**src/rtl/inst_prefetch_buffer_pkg.sv**
```systemverilog
// Shared constants and types for the instruction prefetch buffer.
//   INST_W / ADDR_W : instruction and address widths
//   NOP_INST        : canonical RV32 NOP (addi x0,x0,0)
//   PC_INC          : sequential fetch stride
//   fetch_entry_t   : one queue entry {pc, inst}
//   pc_next()       : PC + 4 with natural 32-bit wrap
package inst_prefetch_buffer_pkg;
   localparam int INST_W = 32;
   localparam int ADDR_W = 32;
   localparam logic [INST_W-1:0] NOP_INST = 32'h0000_0013;
   localparam logic [ADDR_W-1:0] PC_INC   = 32'd4;

   typedef struct packed {
      logic [ADDR_W-1:0] pc;
      logic [INST_W-1:0] inst;
   } fetch_entry_t;

   function automatic logic [ADDR_W-1:0] pc_next(input logic [ADDR_W-1:0] pc);
      return pc + PC_INC;
   endfunction
endpackage

```
**src/rtl/inst_prefetch_buffer_if.sv**
```systemverilog
// Bus bundle between the prefetcher, the instruction memory port and the IF stage.
//   mem_*  : fetch request (req/gnt handshake) and in-order response (rvalid/rdata)
//   if_*   : head-of-queue presentation to IF under valid/ready
// modport master : prefetcher side
// modport slave  : memory + IF-stage side
interface inst_prefetch_buffer_if;
   import inst_prefetch_buffer_pkg::*;

   logic              mem_req_o;
   logic [ADDR_W-1:0] mem_addr_o;
   logic              mem_gnt_i;
   logic              mem_rvalid_i;
   logic [INST_W-1:0] mem_rdata_i;
   logic              if_valid_o;
   logic              if_ready_i;
   logic [ADDR_W-1:0] if_pc_o;
   logic [ADDR_W-1:0] if_pcPlusFour_o;
   logic [INST_W-1:0] if_inst_o;

   modport master (
      output mem_req_o, mem_addr_o,
      input  mem_gnt_i, mem_rvalid_i, mem_rdata_i,
      output if_valid_o, if_pc_o, if_pcPlusFour_o, if_inst_o,
      input  if_ready_i
   );

   modport slave (
      input  mem_req_o, mem_addr_o,
      output mem_gnt_i, mem_rvalid_i, mem_rdata_i,
      input  if_valid_o, if_pc_o, if_pcPlusFour_o, if_inst_o,
      output if_ready_i
   );
endinterface

```
**src/rtl/inst_prefetch_buffer_pf_fifo.sv**
```systemverilog
// pf_fifo: DEPTH-entry circular queue of {pc, inst}.
//   clk, reset     : clock, async active-high reset
//   clear          : drop all entries (takes priority over push/pop)
//   push/push_data : enqueue at tail
//   pop            : dequeue head (ignored when empty)
//   head/valid     : head entry and non-empty flag
//   count          : occupancy
// When empty, head holds the last entry that was presented so the outputs
// do not toggle on stale storage; after reset it reads as zero.
module pf_fifo
   import inst_prefetch_buffer_pkg::*;
#(
   parameter  int DEPTH = 4,
   localparam int PTR_W = $clog2(DEPTH),
   localparam int CNT_W = PTR_W + 1
) (
   input  logic             clk,
   input  logic             reset,
   input  logic             clear,
   input  logic             push,
   input  fetch_entry_t     push_data,
   input  logic             pop,
   output fetch_entry_t     head,
   output logic             valid,
   output logic [CNT_W-1:0] count
);
   fetch_entry_t     mem [DEPTH];
   fetch_entry_t     hold_q;
   logic [PTR_W-1:0] wr_ptr, rd_ptr;
   logic             do_push, do_pop;

   assign valid   = (count != '0);
   assign do_push = push & ~clear;
   assign do_pop  = pop & valid & ~clear;
   assign head    = valid ? mem[rd_ptr] : hold_q;

   // storage needs no reset: a slot is only read after it has been written
   always_ff @(posedge clk) begin
      if (do_push) mem[wr_ptr] <= push_data;
   end

   always_ff @(posedge clk or posedge reset) begin
      if (reset) begin
         wr_ptr <= '0;
         rd_ptr <= '0;
         count  <= '0;
         hold_q <= '0;
      end else begin
         if (valid) hold_q <= mem[rd_ptr];
         if (clear) begin
            wr_ptr <= '0;
            rd_ptr <= '0;
            count  <= '0;
         end else begin
            if (do_push) wr_ptr <= wr_ptr + PTR_W'(1);
            if (do_pop)  rd_ptr <= rd_ptr + PTR_W'(1);
            count <= count + CNT_W'(do_push) - CNT_W'(do_pop);
         end
      end
   end
endmodule

```
**src/rtl/inst_prefetch_buffer.sv**
```systemverilog
// inst_prefetch_buffer: sequential instruction prefetcher feeding IF/ID.
//   clk, reset     : clock, async active-high reset
//   redirect_i     : taken branch / jump; flushes queue and stale responses
//   redirect_pc_i  : new target, low two bits forced to zero
//   bus (master)   : memory request/response port and IF-stage head output
// Requests are credit-limited so queued + in-flight words never exceed DEPTH,
// which guarantees every accepted response has a free slot.
module inst_prefetch_buffer
   import inst_prefetch_buffer_pkg::*;
#(
   parameter int                DEPTH    = 4,
   parameter logic [ADDR_W-1:0] RESET_PC = 32'h0
) (
   input  logic                  clk,
   input  logic                  reset,
   input  logic                  redirect_i,
   input  logic [ADDR_W-1:0]     redirect_pc_i,
   inst_prefetch_buffer_if.master bus
);
   localparam int CNT_W = $clog2(DEPTH) + 1;

   logic [ADDR_W-1:0] fetch_pc, resp_pc, target, pc4_hold;
   logic [CNT_W-1:0]  inflight, discard, count;
   logic              grant, rv, push, pop, fifo_valid;
   fetch_entry_t      push_data, head;

   assign target = redirect_pc_i & ~ADDR_W'(3);

   assign bus.mem_req_o  = ~reset & ~redirect_i &
                           (({1'b0, count} + {1'b0, inflight}) < (CNT_W+1)'(DEPTH));
   assign bus.mem_addr_o = fetch_pc;

   assign grant = bus.mem_req_o & bus.mem_gnt_i;
   // a response with nothing outstanding is a protocol error and is ignored
   assign rv    = bus.mem_rvalid_i & (inflight != '0);
   assign push  = rv & ~redirect_i & (discard == '0);
   assign pop   = fifo_valid & bus.if_ready_i & ~redirect_i;

   assign push_data = '{pc: resp_pc, inst: bus.mem_rdata_i};

   pf_fifo #(.DEPTH(DEPTH)) u_fifo (
      .clk       (clk),
      .reset     (reset),
      .clear     (redirect_i),
      .push      (push),
      .push_data (push_data),
      .pop       (pop),
      .head      (head),
      .valid     (fifo_valid),
      .count     (count)
   );

   assign bus.if_valid_o      = fifo_valid;
   assign bus.if_pc_o         = head.pc;
   assign bus.if_inst_o       = head.inst;
   assign bus.if_pcPlusFour_o = fifo_valid ? pc_next(head.pc) : pc4_hold;

   always_ff @(posedge clk or posedge reset) begin
      if (reset) begin
         fetch_pc <= RESET_PC;
         resp_pc  <= RESET_PC;
         inflight <= '0;
         discard  <= '0;
         pc4_hold <= '0;
      end else begin
         inflight <= inflight + CNT_W'(grant) - CNT_W'(rv);
         if (fifo_valid) pc4_hold <= pc_next(head.pc);
         if (redirect_i) begin
            fetch_pc <= target;
            resp_pc  <= target;
            // every outstanding response predates the redirect; words already
            // marked for discard are a subset of inflight, so this also
            // covers back-to-back redirects without double counting
            discard  <= inflight - CNT_W'(rv);
         end else begin
            if (grant) fetch_pc <= pc_next(fetch_pc);
            if (push)  resp_pc  <= pc_next(resp_pc);
            if (rv && discard != '0) discard <= discard - CNT_W'(1);
         end
      end
   end
endmodule

```
**src/flat_wrapper.sv**
```systemverilog
// flat-port wrapper written by rule: the top's interface ports become plain ports
module inst_prefetch_buffer_flat import inst_prefetch_buffer_pkg::*;
#(
   parameter int                DEPTH    = 4,
   parameter logic [ADDR_W-1:0] RESET_PC = 32'h0
)
  (clk, reset, redirect_i, redirect_pc_i, bus_mem_req_o, bus_mem_addr_o, bus_mem_gnt_i, bus_mem_rvalid_i, bus_mem_rdata_i, bus_if_valid_o, bus_if_pc_o, bus_if_pcPlusFour_o, bus_if_inst_o, bus_if_ready_i);
  inst_prefetch_buffer_if bus_i ();
  input  logic clk;
  input  logic reset;
  input  logic redirect_i;
  input  logic [ADDR_W-1:0] redirect_pc_i;
  output wire logic [$bits(bus_i.mem_req_o)-1:0] bus_mem_req_o;
  output wire logic [$bits(bus_i.mem_addr_o)-1:0] bus_mem_addr_o;
  input wire logic [$bits(bus_i.mem_gnt_i)-1:0] bus_mem_gnt_i;
  input wire logic [$bits(bus_i.mem_rvalid_i)-1:0] bus_mem_rvalid_i;
  input wire logic [$bits(bus_i.mem_rdata_i)-1:0] bus_mem_rdata_i;
  output wire logic [$bits(bus_i.if_valid_o)-1:0] bus_if_valid_o;
  output wire logic [$bits(bus_i.if_pc_o)-1:0] bus_if_pc_o;
  output wire logic [$bits(bus_i.if_pcPlusFour_o)-1:0] bus_if_pcPlusFour_o;
  output wire logic [$bits(bus_i.if_inst_o)-1:0] bus_if_inst_o;
  input wire logic [$bits(bus_i.if_ready_i)-1:0] bus_if_ready_i;
  assign bus_mem_req_o = bus_i.mem_req_o;
  assign bus_mem_addr_o = bus_i.mem_addr_o;
  assign bus_i.mem_gnt_i = bus_mem_gnt_i;
  assign bus_i.mem_rvalid_i = bus_mem_rvalid_i;
  assign bus_i.mem_rdata_i = bus_mem_rdata_i;
  assign bus_if_valid_o = bus_i.if_valid_o;
  assign bus_if_pc_o = bus_i.if_pc_o;
  assign bus_if_pcPlusFour_o = bus_i.if_pcPlusFour_o;
  assign bus_if_inst_o = bus_i.if_inst_o;
  assign bus_i.if_ready_i = bus_if_ready_i;
  inst_prefetch_buffer #(.DEPTH(DEPTH), .RESET_PC(RESET_PC)) u_core (.clk(clk), .reset(reset), .redirect_i(redirect_i), .redirect_pc_i(redirect_pc_i), .bus(bus_i));
endmodule
```
**config.mk**
```make
export PLATFORM = ihp-sg13g2
export DESIGN_NAME = inst_prefetch_buffer_flat
export DESIGN_NICKNAME = d
export VERILOG_FILES = /design/src/rtl/inst_prefetch_buffer_pkg.sv /design/src/rtl/inst_prefetch_buffer_if.sv /design/src/rtl/inst_prefetch_buffer_pf_fifo.sv /design/src/rtl/inst_prefetch_buffer.sv /design/src/flat_wrapper.sv
export SDC_FILE = /design/constraint.sdc
export NUM_CORES = 1
export LEC_CHECK = 0
export BUFFER_PORTS_ARGS = -buffer_cell sg13g2_buf_1
export CORE_MARGIN = 22
export CORE_UTILIZATION = 31
export CTS_CLUSTER_SIZE = 7
export DETAILED_ROUTE_END_ITERATION = 12
export GPL_TIMING_DRIVEN = 0
export PLACE_DENSITY = 0.54
export SETUP_SLACK_MARGIN = 0.5
export SYNTH_ARGS = -nofsm -noshare
export SYNTH_HDL_FRONTEND = slang
export SYNTH_HIERARCHICAL = 1
export SYNTH_SLANG_ARGS = --single-unit
```
**constraint.sdc**
```tcl
create_clock -name clk -period 2.1 [get_ports clk]
set_input_delay 0.21 -clock clk [delete_from_list [all_inputs] [get_ports clk]]
set_output_delay 0.21 -clock clk [all_outputs]
set_load 0.01 [all_outputs]
```
### Word-level counts from Yosys, hierarchy flattened

Memory sizes are Yosys's and may differ from the RTL's.
Cells that the tools add are included.

* register bits after elaboration: 173
* bits in writable memories: 256
* bits of input ports: 70
* output and inout bits: 130
* logic and storage cells: 62
* memories kept: 1

Memories
* u_core.u_fifo.mem: depth 4, width 64, read ports 1, clocked after Yosys merged registers in 0, write ports 1, line inst_prefetch_buffer_pf_fifo.sv:27 `fetch_entry_t mem [DEPTH];`

* add/sub/neg operators: 12
* $lt $le $gt $ge: 1
* multiplexer cells: 15
* bitwise logic cells: 13
* reduce and logical (&&, ||, !) cells: 10

Operators by type and width (number)
* 32-bit 2-to-1 mux: 5
* 32-bit by 3-bit adder with 32-bit output, second input constant: 3
* 64-bit 2-to-1 mux: 1
* 1-bit bitwise AND: 11
* 2-bit nonzero test: 5
* 3-bit 2-to-1 mux: 3
* 3-bit nonzero test: 3
* 3-bit by 1-bit subtractor with 3-bit output: 3
* 2-bit 2-to-1 mux: 4
* 3-bit by 1-bit adder with 3-bit output: 2
* 2-bit by 1-bit adder with 2-bit output, second input constant: 2
* 3-bit by 3-bit adder with 4-bit output: 1
* 4-bit by 3-bit < comparator with 1-bit output, second input constant: 1
* 3-bit zero test: 1
* 3-bit by 1-bit subtractor with 3-bit output, second input constant: 1
* 1-bit 2-to-1 mux: 2
* 1-bit inverter: 2
* 1-bit logical AND: 1

### Logic depth before layout (Yosys ltp)

Gate-level depths: netlist of run 1.

* depth in word-level cells: 8
* gate-level depth with buffers: 14
* mapped depth without buffers: 7

### Hierarchy

The synthesis of run 1 kept the hierarchy.

Modules (own cells, without submodules)
* pf_fifo: times used 1, cells an instance 806, area an instance 26056.6 um^2, seq. area each 16019.3 um^2
* inst_prefetch_buffer: times used 1, cells an instance 662, area an instance 10530.5 um^2, seq. area each 4800.9 um^2

### Worst setup path after synthesis of run 1

No wires, ideal clock.

* kind: flip-flop to output port
* start point: register u_core.u_fifo.count[1]
* end point: output port bus_if_pcPlusFour_o[28]
* data arrival time: 1830 ps
* required time: 1890 ps
* setup slack: 60 ps
* cell stages (with the launch flop): 15
* buffers on the path: 7
* cell sequence: dfrbpq_1 -> buf_4 -> or3_1 -> buf_4 -> buf_8 -> buf_8 -> mux2_1 -> and4_1 -> buf_2 -> nand4_1 -> buf_1 -> buf_2 -> nor3_1 -> xnor2_1 -> a21oi_1

* word-level cells in the longest chain between the ends: 4

RTL lines
* start, declared: line inst_prefetch_buffer_pf_fifo.sv:25 `output logic [CNT_W-1:0] count`
* start signal, assigned: line inst_prefetch_buffer_pf_fifo.sv:57 `count <= count + CNT_W'(do_push) - CNT_W'(do_pop);`
* 3-bit nonzero test: line inst_prefetch_buffer_pf_fifo.sv:32 `assign valid = (count != '0);`
* 64-bit 2-to-1 mux
* net bus_if_pc_o[3]: line flat_wrapper.sv:19 `output wire logic [$bits(bus_i.if_pc_o)-1:0] bus_if_pc_o;`
* 32-bit by 3-bit adder with 32-bit output: line inst_prefetch_buffer_pkg.sv:19 `return pc + PC_INC;`
* 32-bit 2-to-1 mux: line inst_prefetch_buffer.sv:56 `assign bus.if_pcPlusFour_o = fifo_valid ? pc_next(head.pc) : pc4_hold;`
* end, declared: line flat_wrapper.sv:20 `output wire logic [$bits(bus_i.if_pcPlusFour_o)-1:0] bus_if_pcPlusFour_o;`

The timed path passes the listed nets, and every way through them passes these cells.

### Worst setup path in the final report of run 1

* start point: register u_core.u_fifo.count[0]
* end point: output port bus_if_pcPlusFour_o[17]

* word-level cells in the longest chain between the ends: 4

RTL lines (line)
* 3-bit nonzero test (*): inst_prefetch_buffer_pf_fifo.sv:32
* 64-bit 2-to-1 mux
* 32-bit by 3-bit adder with 32-bit output: inst_prefetch_buffer_pkg.sv:19
* 32-bit 2-to-1 mux (*): inst_prefetch_buffer.sv:56

Mark *: on every way between the ends. The rest lies on a longest branch, timed or not.

==> results of run 1 <==
synth_stat cells:
| library cell | count |
|---|---|
| buf_2 | 18 |
| nor4_2 | 3 |
| nor2_2 | 3 |
| and3_1 | 7 |
| nand3b_1 | 6 |
| inv_1 | 41 |
| tielo | 1 |
| nor2_1 | 50 |
| or3_1 | 4 |
| a22oi_1 | 9 |
| nand2_1 | 55 |
| or4_1 | 6 |
| a21oi_1 | 41 |
| buf_4 | 6 |
| nor3_1 | 29 |
| a221oi_1 | 5 |
| inv_2 | 1 |
| nand3_1 | 36 |
| and4_1 | 8 |
| nand4_1 | 30 |
| nor4_1 | 26 |
| or2_1 | 8 |
| xnor2_1 | 46 |
| mux2_1 | 348 |
| o21ai_1 | 48 |
| tiehi | 1 |
| dfrbpq_1 | 425 |
| nor3_2 | 3 |
| xor2_1 | 27 |
| a21o_1 | 6 |
| nand2b_1 | 6 |
| and2_1 | 11 |
| buf_16 | 13 |
| nor2b_1 | 7 |
| buf_1 | 40 |
| mux4_1 | 64 |
| buf_8 | 30 |
state kept, by name, indices dropped and copies added, names as in the netlist:
| name | count |
|---|---|
| u_core/u_fifo/mem | 256 |
| u_core/u_fifo/hold_q | 64 |
| u_core/pc4_hold | 32 |
| u_core/bus.mem_addr_o | 30 |
| u_core/resp_pc | 30 |
| u_core/discard | 3 |
| u_core/inflight | 3 |
| u_core/u_fifo/count | 3 |
| u_core/u_fifo/rd_ptr | 2 |
| u_core/u_fifo/wr_ptr | 2 |
critical path, delay by kind of cell (launching register included):
kind	cells	cell delay [ns]
DFF	1	0.19
and+or+nand+nor	4	0.49
xor gates and xnor gates	1	0.12
buffers and inverters	14	1.09
muxes	1	0.15
AOI/OAI and AO/OA	1	0.10
power groups by stage:
stage	sequential [uW]	clock (uW)	combinational, uW
after floorplan	14100	0	3080
after detailed placement	14300	0	4780
after CTS	14300	8360	5660
after global routing	14400	8690	6480
after global placement	14300	0	4630
final	14300	8270	5900
cells by family (layout without fill, tap and decap cells):
logic type / Yosys count / count (layout)
AO/OA/AOI/OAI: 109 / 109
flip-flops: 425 / 425
multiplexers: 412 / 412
AND/OR/NAND/NOR: 298 / 298
buffers and inverters: 149 / 682
other: 2 / 266
XOR/XNOR: 73 / 73
metrics by stage:
stage                     cell area, sq um  std cells  utilization  setup TNS, ns
after floorplan                      38700       1732            -              0
after global placement               40100       1925        0.344         -11.64
after detailed placement             40900       2036        0.351        -246.50
after CTS                            48300       2223        0.413         -13.70
after global routing                 49300       2265        0.422         -26.09
final                                49300       2265        0.422         -14.73
area by class of cell:
cell class              count  area share
flip-flops and latches    425       0.423
clock buffers              81      0.0745
multi-input cells         892       0.285
clock inverters             1    0.000147
repair buffers            451       0.125
tie cells                 266      0.0392
plain buffers             107      0.0482
inverters                  42     0.00486
layer usage:
metal | part of all wire | wire length, um
Metal5 | 0.000012 | 1
Metal4 | 0.014 | 1150
Metal3 | 0.49 | 40400
Metal2 | 0.50 | 41700
final timing paths:
path,from,slack [ns],endpoint,cells past startpoint
min in group asynchronous,reset,0.47,u_core/pc4_hold[15],3
worst max-delay path,u_core/u_fifo/count[0],-0.58,bus_if_pcPlusFour_o[17],21
max in group asynchronous,reset,0.68,u_core/u_fifo/hold_q[39],6
worst min-delay path,redirect_pc_i[8],0.07,u_core/resp_pc[8],3
worst max register to register,u_core/u_fifo/count[0],-0.17,u_core/pc4_hold[25],21
worst min register to register,u_core/pc4_hold[26],0.31,u_core/pc4_hold[26],2
repair_timing:
item	4_1_cts	5_1_grt
setup endpoints to repair	463	431
hold buffers	0	0
gates resized for setup	335	110
pin swaps	39	37
setup buffers	105	42
==> results.sh, run 1 <==
export IMPL_status="finished, violations left"
export IMPL_failed_checks="max-fanout violations, negative setup slack"
export IMPL_maxCapViolations=0
export IMPL_hold_viol_final=0
export IMPL_grt_pass1_wl_um=121000
export IMPL_cts_tree="built"
export IMPL_p_clk_frac=0.291
export IMPL_grt_use_metal4=0
export IMPL_crit_chain="buf_8 -> or3_1 -> buf_8 -> buf_16 -> buf_16 -> buf_16 -> buf_16 -> mux2_2 -> and4_1 -> buf_8 -> buf_2 -> buf_8 -> buf_8 -> buf_16 -> nand3_1 -> buf_4 -> buf_8 -> nor3_2 -> xnor2_1 -> a21oi_2 -> buf_8"
export IMPL_drc=0
export IMPL_cp_slowest_cell="dfrbpq_2"
export IMPL_slew_headroom=0.806
export IMPL_pin_count=200
export IMPL_period_minus_slack_ns=2.68
export IMPL_power_uw=28400
export IMPL_metal2_usage=0.164
export IMPL_die_w_um=388
export IMPL_switching_share=0.209
export IMPL_antenna_found_initial=0
export IMPL_numCtsBuffers=78
export IMPL_yosysTopAreaCell="dfrbpq_1"
export IMPL_cp_max_fo=8
export IMPL_hold_class="input port to flop"
export IMPL_yosysWarningCount=5
export IMPL_drive_gt1_frac=0.185
export IMPL_synth_comb_area_leader="multiplexers"
export IMPL_p_leak_uw=4.67
export IMPL_path_clk_slew_ns=0.02
export IMPL_gp_congestion=0.520
export IMPL_die_area_sq_mm=0.150
export IMPL_layout_common_cells="419 x dfrbpq_1, 327 x mux2_1, 318 x buf_1"
export IMPL_htreeDepth=4
export IMPL_power_density_mw_per_mm2=577
export IMPL_clockBufferDepth=3
export IMPL_critPathCaptureType="output port"
export IMPL_area_growth_pct=34.7
export IMPL_ff_latch_area_sq_mm=0.0208
export IMPL_fin_skew_ns=0.00770
export IMPL_drtPass1Iterations=4
export IMPL_worst_slew_pin_slew_ns=0.486
export IMPL_worstPathRequired_ns=1.89
export IMPL_drtIter0Drc=465
export IMPL_cts_sinks=425
export IMPL_tap_cells=0
export IMPL_holdWs_ns=0.0671
export IMPL_initial_utilization=0.313
export IMPL_pre_cts_ws_ns=-1.43
export IMPL_die_height_um=388
export IMPL_fin_nets=2333
export IMPL_timing_final_crit_share=1.28
export IMPL_yosys_area_share_simple=0.0770
export IMPL_rsz0062_at_grt="yes"
export IMPL_postSynthRegisterBits=425
export IMPL_grt_pass1_vias=14800
export IMPL_synth_mux_area_frac=0.239
export IMPL_p_int_uw=22500
export IMPL_dp_final_hpwl_um=61300
export IMPL_syn_area_per_cell_sq_um=24.9
export IMPL_rows=90
export IMPL_grt_ovfl_total=0
export IMPL_critical_path_arrival_ns=2.47
export IMPL_vias=13600
export IMPL_pwr_share_comb=0.207
export IMPL_slew_violations=0
export IMPL_core_area_sq_mm=0.117
export IMPL_netlist_area_sq_mm=0.0366
export IMPL_worstSetupPathType="flop to output port"
export IMPL_grt_max_degree=17
export IMPL_io_buffers=193
export IMPL_synth_compound_area_frac=0.0288
export IMPL_drv_fanout=1
export IMPL_num_antenna_cells=0
export IMPL_fill_cells=6688
export IMPL_track_usage=0.0722
export IMPL_multiInputGateArea_sq_mm=0.0141
export IMPL_critical_path_startpoint_type="flop"
export IMPL_fin_ws_ns=-0.582
export IMPL_grtUsagemetal3=0.128
export IMPL_max_freq_ghz=0.373
export IMPL_viasPerCell=6.00
export IMPL_yosys_area_top_type_share=0.569
export IMPL_p_sw_uw=5950
export IMPL_crit_top_cell="buf_8"
export IMPL_synthTopCellsByArea="dfrbpq_1 57%, mux2_1 17%, mux4_1 6.7%"
export IMPL_irDropWorstVdd_mv=10.7
export IMPL_synth_xor_xnor_area_share=0.0290
export IMPL_wl_per_cell_um=36.8
export IMPL_final_common_cell="dfrbpq_1"
export IMPL_cts_root_buf="buf_16"
export IMPL_final_setup_viol_count=47
export IMPL_wl_um=83300
export IMPL_seq_power_share=0.502
export IMPL_busiest_layer="Metal2"
export IMPL_synth_distinct_cells=37
export IMPL_max_stage_delay_ns=0.19
export IMPL_ys_seq_area_frac=0.569
export IMPL_syn_inst=1468
export IMPL_clk_latency_ns=0.33
export IMPL_postRouteAntennaNets=0
No activity file was read; power rests on OpenSTA's default activity.
==> run 2: changes to the inputs <==
--- a/config.mk
+++ b/config.mk
@@ -10,7 +10,6 @@
 export CORE_UTILIZATION = 31
 export CTS_CLUSTER_SIZE = 7
 export DETAILED_ROUTE_END_ITERATION = 12
-export GPL_TIMING_DRIVEN = 0
 export PLACE_DENSITY = 0.54
 export SETUP_SLACK_MARGIN = 0.5
 export SYNTH_ARGS = -nofsm -noshare
==> run 2 against run 1 <==
  * The run still ends with max-fanout violations, negative setup slack unresolved
  * Via count fell by 2.7%
  * First-iteration DRC count is 12% higher
  * Clock-buffer cell count is the same
  * Critical path type unchanged
==> results.sh, run 2 (synthesis results as in run 1) <==
export IMPL_grt_pass1_vias=14400
export IMPL_largest_reg_flops=256
export IMPL_wl_um=74700
export IMPL_timing_final_crit_share=1.12
export IMPL_p_leak_uw=4.74
export IMPL_design_area_sq_mm=0.0470
export IMPL_drtPass1Iterations=4
export IMPL_die_area_sq_mm=0.150
export IMPL_fill_cells=6832
export IMPL_r2r_start="u_core/u_fifo/count[1]"
export IMPL_place_inst=2025
export IMPL_slew_violations=0
export IMPL_regMostFlops="u_core/u_fifo/mem"
export IMPL_critPathCaptureType="output port"
export IMPL_path_clk_slew_ns=0.02
export IMPL_grt_max_degree=17
export IMPL_numCtsBuffers=78
export IMPL_gp_congestion=0.525
export IMPL_pin_count=200
export IMPL_io_buffers=195
export IMPL_wl_metal4_um=1030
export IMPL_track_usage=0.0645
export IMPL_crit_start="u_core/u_fifo/rd_ptr[0]"
export IMPL_clk_latency_ns=0.33
export IMPL_die_w_um=388
export IMPL_fin_nets=2277
export IMPL_cts_sinks=425
export IMPL_final_setup_viol_count=25
export IMPL_placed_area_sq_mm=0.0401
export IMPL_dp_final_hpwl_um=55400
export IMPL_critical_path_arrival_ns=2.15
export IMPL_critical_path_startpoint_type="flop"
export IMPL_wl_per_cell_um=33.8
export IMPL_clockBufferDepth=3
export IMPL_num_antenna_cells=0
export IMPL_routed_wl_metal3_um=36900
export IMPL_drc=0
export IMPL_pre_cts_ws_ns=0.00294
export IMPL_grt_ovfl_total=0
export IMPL_layout_common_cells="420 x dfrbpq_1, 340 x mux2_1, 274 x buf_1"
export IMPL_htreeDepth=4
export IMPL_worstPathRequired_ns=1.89
export IMPL_final_common_cell="dfrbpq_1"
export IMPL_slew_headroom=0.856
export IMPL_failed_checks="max-fanout violations, negative setup slack"
export IMPL_initial_utilization=0.313
export IMPL_cp_max_fo=5
export IMPL_final_cells=2209
export IMPL_hold_class="input port to flop"
export IMPL_postRouteAntennaNets=0
export IMPL_period_minus_slack_ns=2.36
export IMPL_worstSetupPathType="flop to output port"
export IMPL_drtIter0Drc=520
export IMPL_maxCapViolations=0
export IMPL_drv_fanout=1
export IMPL_power_density_mw_per_mm2=608
export IMPL_worst_slew_pin_slew_ns=0.360
export IMPL_rr_endpoint="u_core/pc4_hold[6]"
export IMPL_irDropWorstVdd_mv=11.3
export IMPL_top_regs="u_core/u_fifo/mem (256), u_core/u_fifo/hold_q (64), u_core/pc4_hold (32)"
export IMPL_vias=13200
export IMPL_cts_tree="built"
export IMPL_area_growth_pct=28.4
export IMPL_rsz0062_at_grt="yes"
export IMPL_cts_root_buf="buf_16"
export IMPL_die_height_um=388
export IMPL_core_area_sq_mm=0.117
export IMPL_fin_setup_tns_ns=-3.88
export IMPL_drive_gt1_frac=0.178
export IMPL_wl_metal2_um=36800
export IMPL_hold_viol_final=0
export IMPL_cp_endpoint="bus_if_pcPlusFour_o[26]"
export IMPL_viasPerCell=5.98
export IMPL_tap_cells=0
export IMPL_reg2regPathDepth=20
export IMPL_fin_ws_ns=-0.262
export IMPL_fin_skew_ns=0.0120
export IMPL_antenna_found_initial=0
export IMPL_r2r_slack_ns=-0.02
export IMPL_status="finished, violations left"
export IMPL_max_freq_ghz=0.423
export IMPL_grt_pass1_wl_um=110000
export IMPL_rows=90
run 2: worst min-delay path by stage:
stage	from	to	slack (ns)	cells past startpoint
2_1_floorplan	u_core/u_fifo/mem[1][10]	u_core/u_fifo/mem[1][10]	0.30	1
3_3_place_gp	u_core/pc4_hold[3]	u_core/pc4_hold[3]	0.29	2
3_5_place_dp	u_core/pc4_hold[5]	u_core/pc4_hold[5]	0.29	2
4_1_cts	redirect_pc_i[26]	u_core/resp_pc[26]	0.004	3
5_1_grt	redirect_pc_i[18]	u_core/resp_pc[18]	0.008	3
6_report	redirect_pc_i[8]	u_core/resp_pc[8]	0.08	3
run 2: through the flow:
stage | power, uW | hold slack (ns) | utilization
floorplan | 17200 | 0.298 | -
global placement | 19000 | 0.287 | 0.343
detailed placement | 19100 | 0.292 | 0.343
CTS | 28600 | 0.00354 | 0.393
global route | 29700 | 0.00807 | 0.402
finish | 28600 | 0.0807 | 0.402
run 2: repair_timing:
item | 4_1_cts | 5_1_grt
endpoints found under the setup margin | 376 | 328
endpoints found under the hold margin | 3 | 0
resized for setup | 302 | 79
setup buffers | 56 | 43
hold buffers | 3 | 0
pin swaps | 43 | 32
run 2: where the power goes:
group / total [uW] / internal, uW / switching [uW]
clock: 8240 / 5600 / 2640
sequential: 14300 / 13700 / 619
combinational: 6030 / 3380 / 2650
total: 28600 / 22600 / 5910
run 2: critical path, stage by stage, from the launching register on:
cell and delay (ns):
dfrbpq_2 0.19, buf_8 0.09, buf_8 0.08, buf_16 0.08
mux4_1 0.19, mux2_1 0.11, nand4_1 0.21, or4_1 0.28
buf_8 0.11, buf_8 0.08, nor3_2 0.10, xnor2_1 0.12
a21oi_2 0.09, buf_2 0.10
run 2: layout make-up:
type	count	area (sq um)	area share
Clock inverter	1	7.26	0.000154
Timing Repair Buffer	502	6260	0.133
Sequential cell	425	20800	0.443
Multi-Input combinational cell	892	14000	0.299
Inverter	42	240	0.00510
Clock buffer	81	3670	0.0782
Tie cell	266	1930	0.0411
run 2: per-layer routing:
metal	vias up	track usage	share of wire
Metal5	-	0	0
Metal4	0	0.000733	0.014
Metal3	177	0.117	0.49
Metal2	6106	0.143	0.49
Metal1	6937	-	-
==> run 3: changes to the inputs <==
--- a/config.mk
+++ b/config.mk
@@ -6,11 +6,13 @@
 export NUM_CORES = 1
 export LEC_CHECK = 0
 export BUFFER_PORTS_ARGS = -buffer_cell sg13g2_buf_1
+export CELL_PAD_IN_SITES_DETAIL_PLACEMENT = 2
+export CELL_PAD_IN_SITES_GLOBAL_PLACEMENT = 2
 export CORE_MARGIN = 22
 export CORE_UTILIZATION = 31
 export CTS_CLUSTER_SIZE = 7
 export DETAILED_ROUTE_END_ITERATION = 12
-export PLACE_DENSITY = 0.54
+export PLACE_DENSITY = 0.67
 export SETUP_SLACK_MARGIN = 0.5
 export SYNTH_ARGS = -nofsm -noshare
 export SYNTH_HDL_FRONTEND = slang
==> run 3 against run 2 <==
  * Maximum frequency decreased by 0.43%
  * The flow still finishes with violations (max-fanout violations, negative setup slack)
  * Critical path type unchanged
  * Critical path depth decreased by 2
  * Clock power increased by 0.5%
  * Clock skew increased by 0.0027 ns
  * Largest power group unchanged
  * Via count about the same
==> results.sh, run 3 (synthesis results as in run 1) <==
export IMPL_vias=13200
export IMPL_worstSetupPathType="flop to output port"
export IMPL_timing_final_crit_share=1.13
export IMPL_grt_max_degree=17
export IMPL_numCtsBuffers=78
export IMPL_rows=90
export IMPL_busiest_layer="Metal2"
export IMPL_num_antenna_cells=0
export IMPL_fin_nets=2236
export IMPL_wl_metal4_um=625
export IMPL_wl_per_cell_um=37.2
export IMPL_critical_path_top_delay_family="simple AND/OR/NAND/NOR gates"
export IMPL_layout_common_cells="419 x dfrbpq_1, 339 x mux2_1, 278 x buf_1"
export IMPL_worstPathRequired_ns=1.89
export IMPL_reg2regPathDepth=19
export IMPL_r2r_start="u_core/u_fifo/rd_ptr[0]"
export IMPL_cp_max_fo=8
export IMPL_final_util=0.393
export IMPL_grt_pass1_vias=15100
export IMPL_drtPass1Iterations=4
export IMPL_multiInputGateArea_sq_mm=0.0141
export IMPL_final_cells=2168
export IMPL_max_freq_ghz=0.422
export IMPL_dp_final_hpwl_um=60400
export IMPL_place_inst=2026
export IMPL_core_area_sq_mm=0.117
export IMPL_drtIter0Drc=488
export IMPL_hold_class="input port to flop"
export IMPL_cts_sinks=425
export IMPL_postRouteAntennaNets=0
export IMPL_hp_start="redirect_pc_i[24]"
export IMPL_metal2_usage=0.163
export IMPL_p_leak_uw=4.74
export IMPL_slew_violations=0
export IMPL_rr_endpoint="u_core/pc4_hold[7]"
export IMPL_worst_path_buf_inv=4
export IMPL_maxCapViolations=0
export IMPL_r2r_slack_ns=-0.05
export IMPL_cp_slowest_cell="or4_1"
export IMPL_ff_latch_area_sq_mm=0.0208
export IMPL_regMostFlops="u_core/u_fifo/mem"
export IMPL_cts_hold_buf=0
export IMPL_die_w_um=388
export IMPL_antenna_found_initial=0
export IMPL_final_common_cell="dfrbpq_1"
export IMPL_gp_congestion=0.518
export IMPL_top_regs="u_core/u_fifo/mem (256), u_core/u_fifo/hold_q (64), u_core/pc4_hold (32)"
export IMPL_die_height_um=388
export IMPL_clk_latency_ns=0.33
export IMPL_rsz0062_at_grt="yes"
export IMPL_hold_viol_final=0
export IMPL_initial_utilization=0.313
export IMPL_area_growth_pct=25.4
export IMPL_drc=0
export IMPL_power_density_mw_per_mm2=611
export IMPL_track_usage=0.0694
export IMPL_cts_root_buf="buf_16"
export IMPL_grtUsagemetal3=0.117
export IMPL_grt_pass1_wl_um=119000
export IMPL_worst_slew_pin_slew_ns=0.369
export IMPL_pin_count=200
export IMPL_fin_ws_ns=-0.272
export IMPL_largest_reg_flops=256
export IMPL_critical_path_startpoint_type="flop"
export IMPL_slew_headroom=0.853
export IMPL_tap_cells=0
export IMPL_max_stage_delay_ns=0.32
export IMPL_path_clk_slew_ns=0.02
export IMPL_fill_cells=7208
export IMPL_routed_wl_metal3_um=37500
export IMPL_cp_num_cells=11
export IMPL_wl_metal2_um=42600
export IMPL_grt_ovfl_total=0
export IMPL_power_uw=28000
export IMPL_drv_fanout=1
export IMPL_wl_um=80700
export IMPL_final_setup_viol_count=25
export IMPL_irDropWorstVdd_mv=13.1
export IMPL_period_minus_slack_ns=2.37
export IMPL_crit_start="u_core/u_fifo/rd_ptr[0]"
export IMPL_cts_tree="built"
export IMPL_cp_endpoint="bus_if_pcPlusFour_o[29]"
export IMPL_crit_chain="buf_8 -> buf_8 -> mux4_1 -> mux2_1 -> nand4_1 -> or4_1 -> buf_1 -> nor4_2 -> xnor2_1 -> a21oi_2 -> buf_2"
export IMPL_crit_top_cell="buf_8"
export IMPL_viasPerCell=6.10
export IMPL_status="finished, violations left"
export IMPL_fin_skew_ns=0.0147
export IMPL_critical_path_arrival_ns=2.16
export IMPL_htreeDepth=4
export IMPL_critPathCaptureType="output port"
export IMPL_io_buffers=195
export IMPL_clockBufferDepth=3
export IMPL_failed_checks="max-fanout violations, negative setup slack"
export IMPL_drive_gt1_frac=0.162
export IMPL_die_area_sq_mm=0.150
export IMPL_grt_use_metal4=0.00141
==> run 3: metal layers <==
metal | share of wire | up-vias
Metal1 | - | 6857
Metal2 | 0.53 | 6298
Metal3 | 0.46 | 74
Metal4 | 0.0077 | 0
Metal5 | 0 | -
==> run 3: cell type report <==
cell class | instances | share of cell area
multi-input cells | 892 | 0.306
clock buffers | 81 | 0.0801
inverters | 42 | 0.00518
repair buffers | 461 | 0.112
flip-flops and latches | 425 | 0.454
tie cells | 266 | 0.0421
clock inverters | 1 | 0.000158
==> run 3: tightest hold or removal path, stage by stage <==
cell and delay, ns:
buf_1 0.07, nand2_1 0.05, o21ai_1 0.04
==> run 3: timing repair <==
action | in CTS | in global routing
pin swaps | 35 | 32
resized for setup | 184 | 95
setup buffers | 32 | 28
endpoints found under the setup margin | 408 | 338
==> run 3: how the worst min path moves through the flow <==
stage / endpoint / cells after the start / slack, ns
detailed placement: u_core/pc4_hold[5] / 2 / 0.29
CTS: u_core/resp_pc[24] / 3 / 0.03
global route: u_core/resp_pc[24] / 3 / 0.03
global placement: u_core/pc4_hold[5] / 2 / 0.29
floorplan: u_core/u_fifo/mem[1][10] / 1 / 0.30
finish: u_core/resp_pc[24] / 3 / 0.08
==> run 3: report_power, final <==
part           internal [uW]  switching (uW)
registers              13700             623
logic                   2870            2620
clock network           5600            2680
==> run 3: per-stage QoR <==
step	hold slack [ns]	setup TNS, ns	instance area, sq um	worst slack, ns
2_1_floorplan	0.298	0	38700	0.153
3_3_place_gp	0.286	0	40100	0.00638
3_5_place_dp	0.294	-0.0678	40100	-0.0386
4_1_cts	0.0252	-4.23	45100	-0.252
5_1_grt	0.0256	-8.14	45900	-0.439
6_report	0.0752	-3.86	45900	-0.272
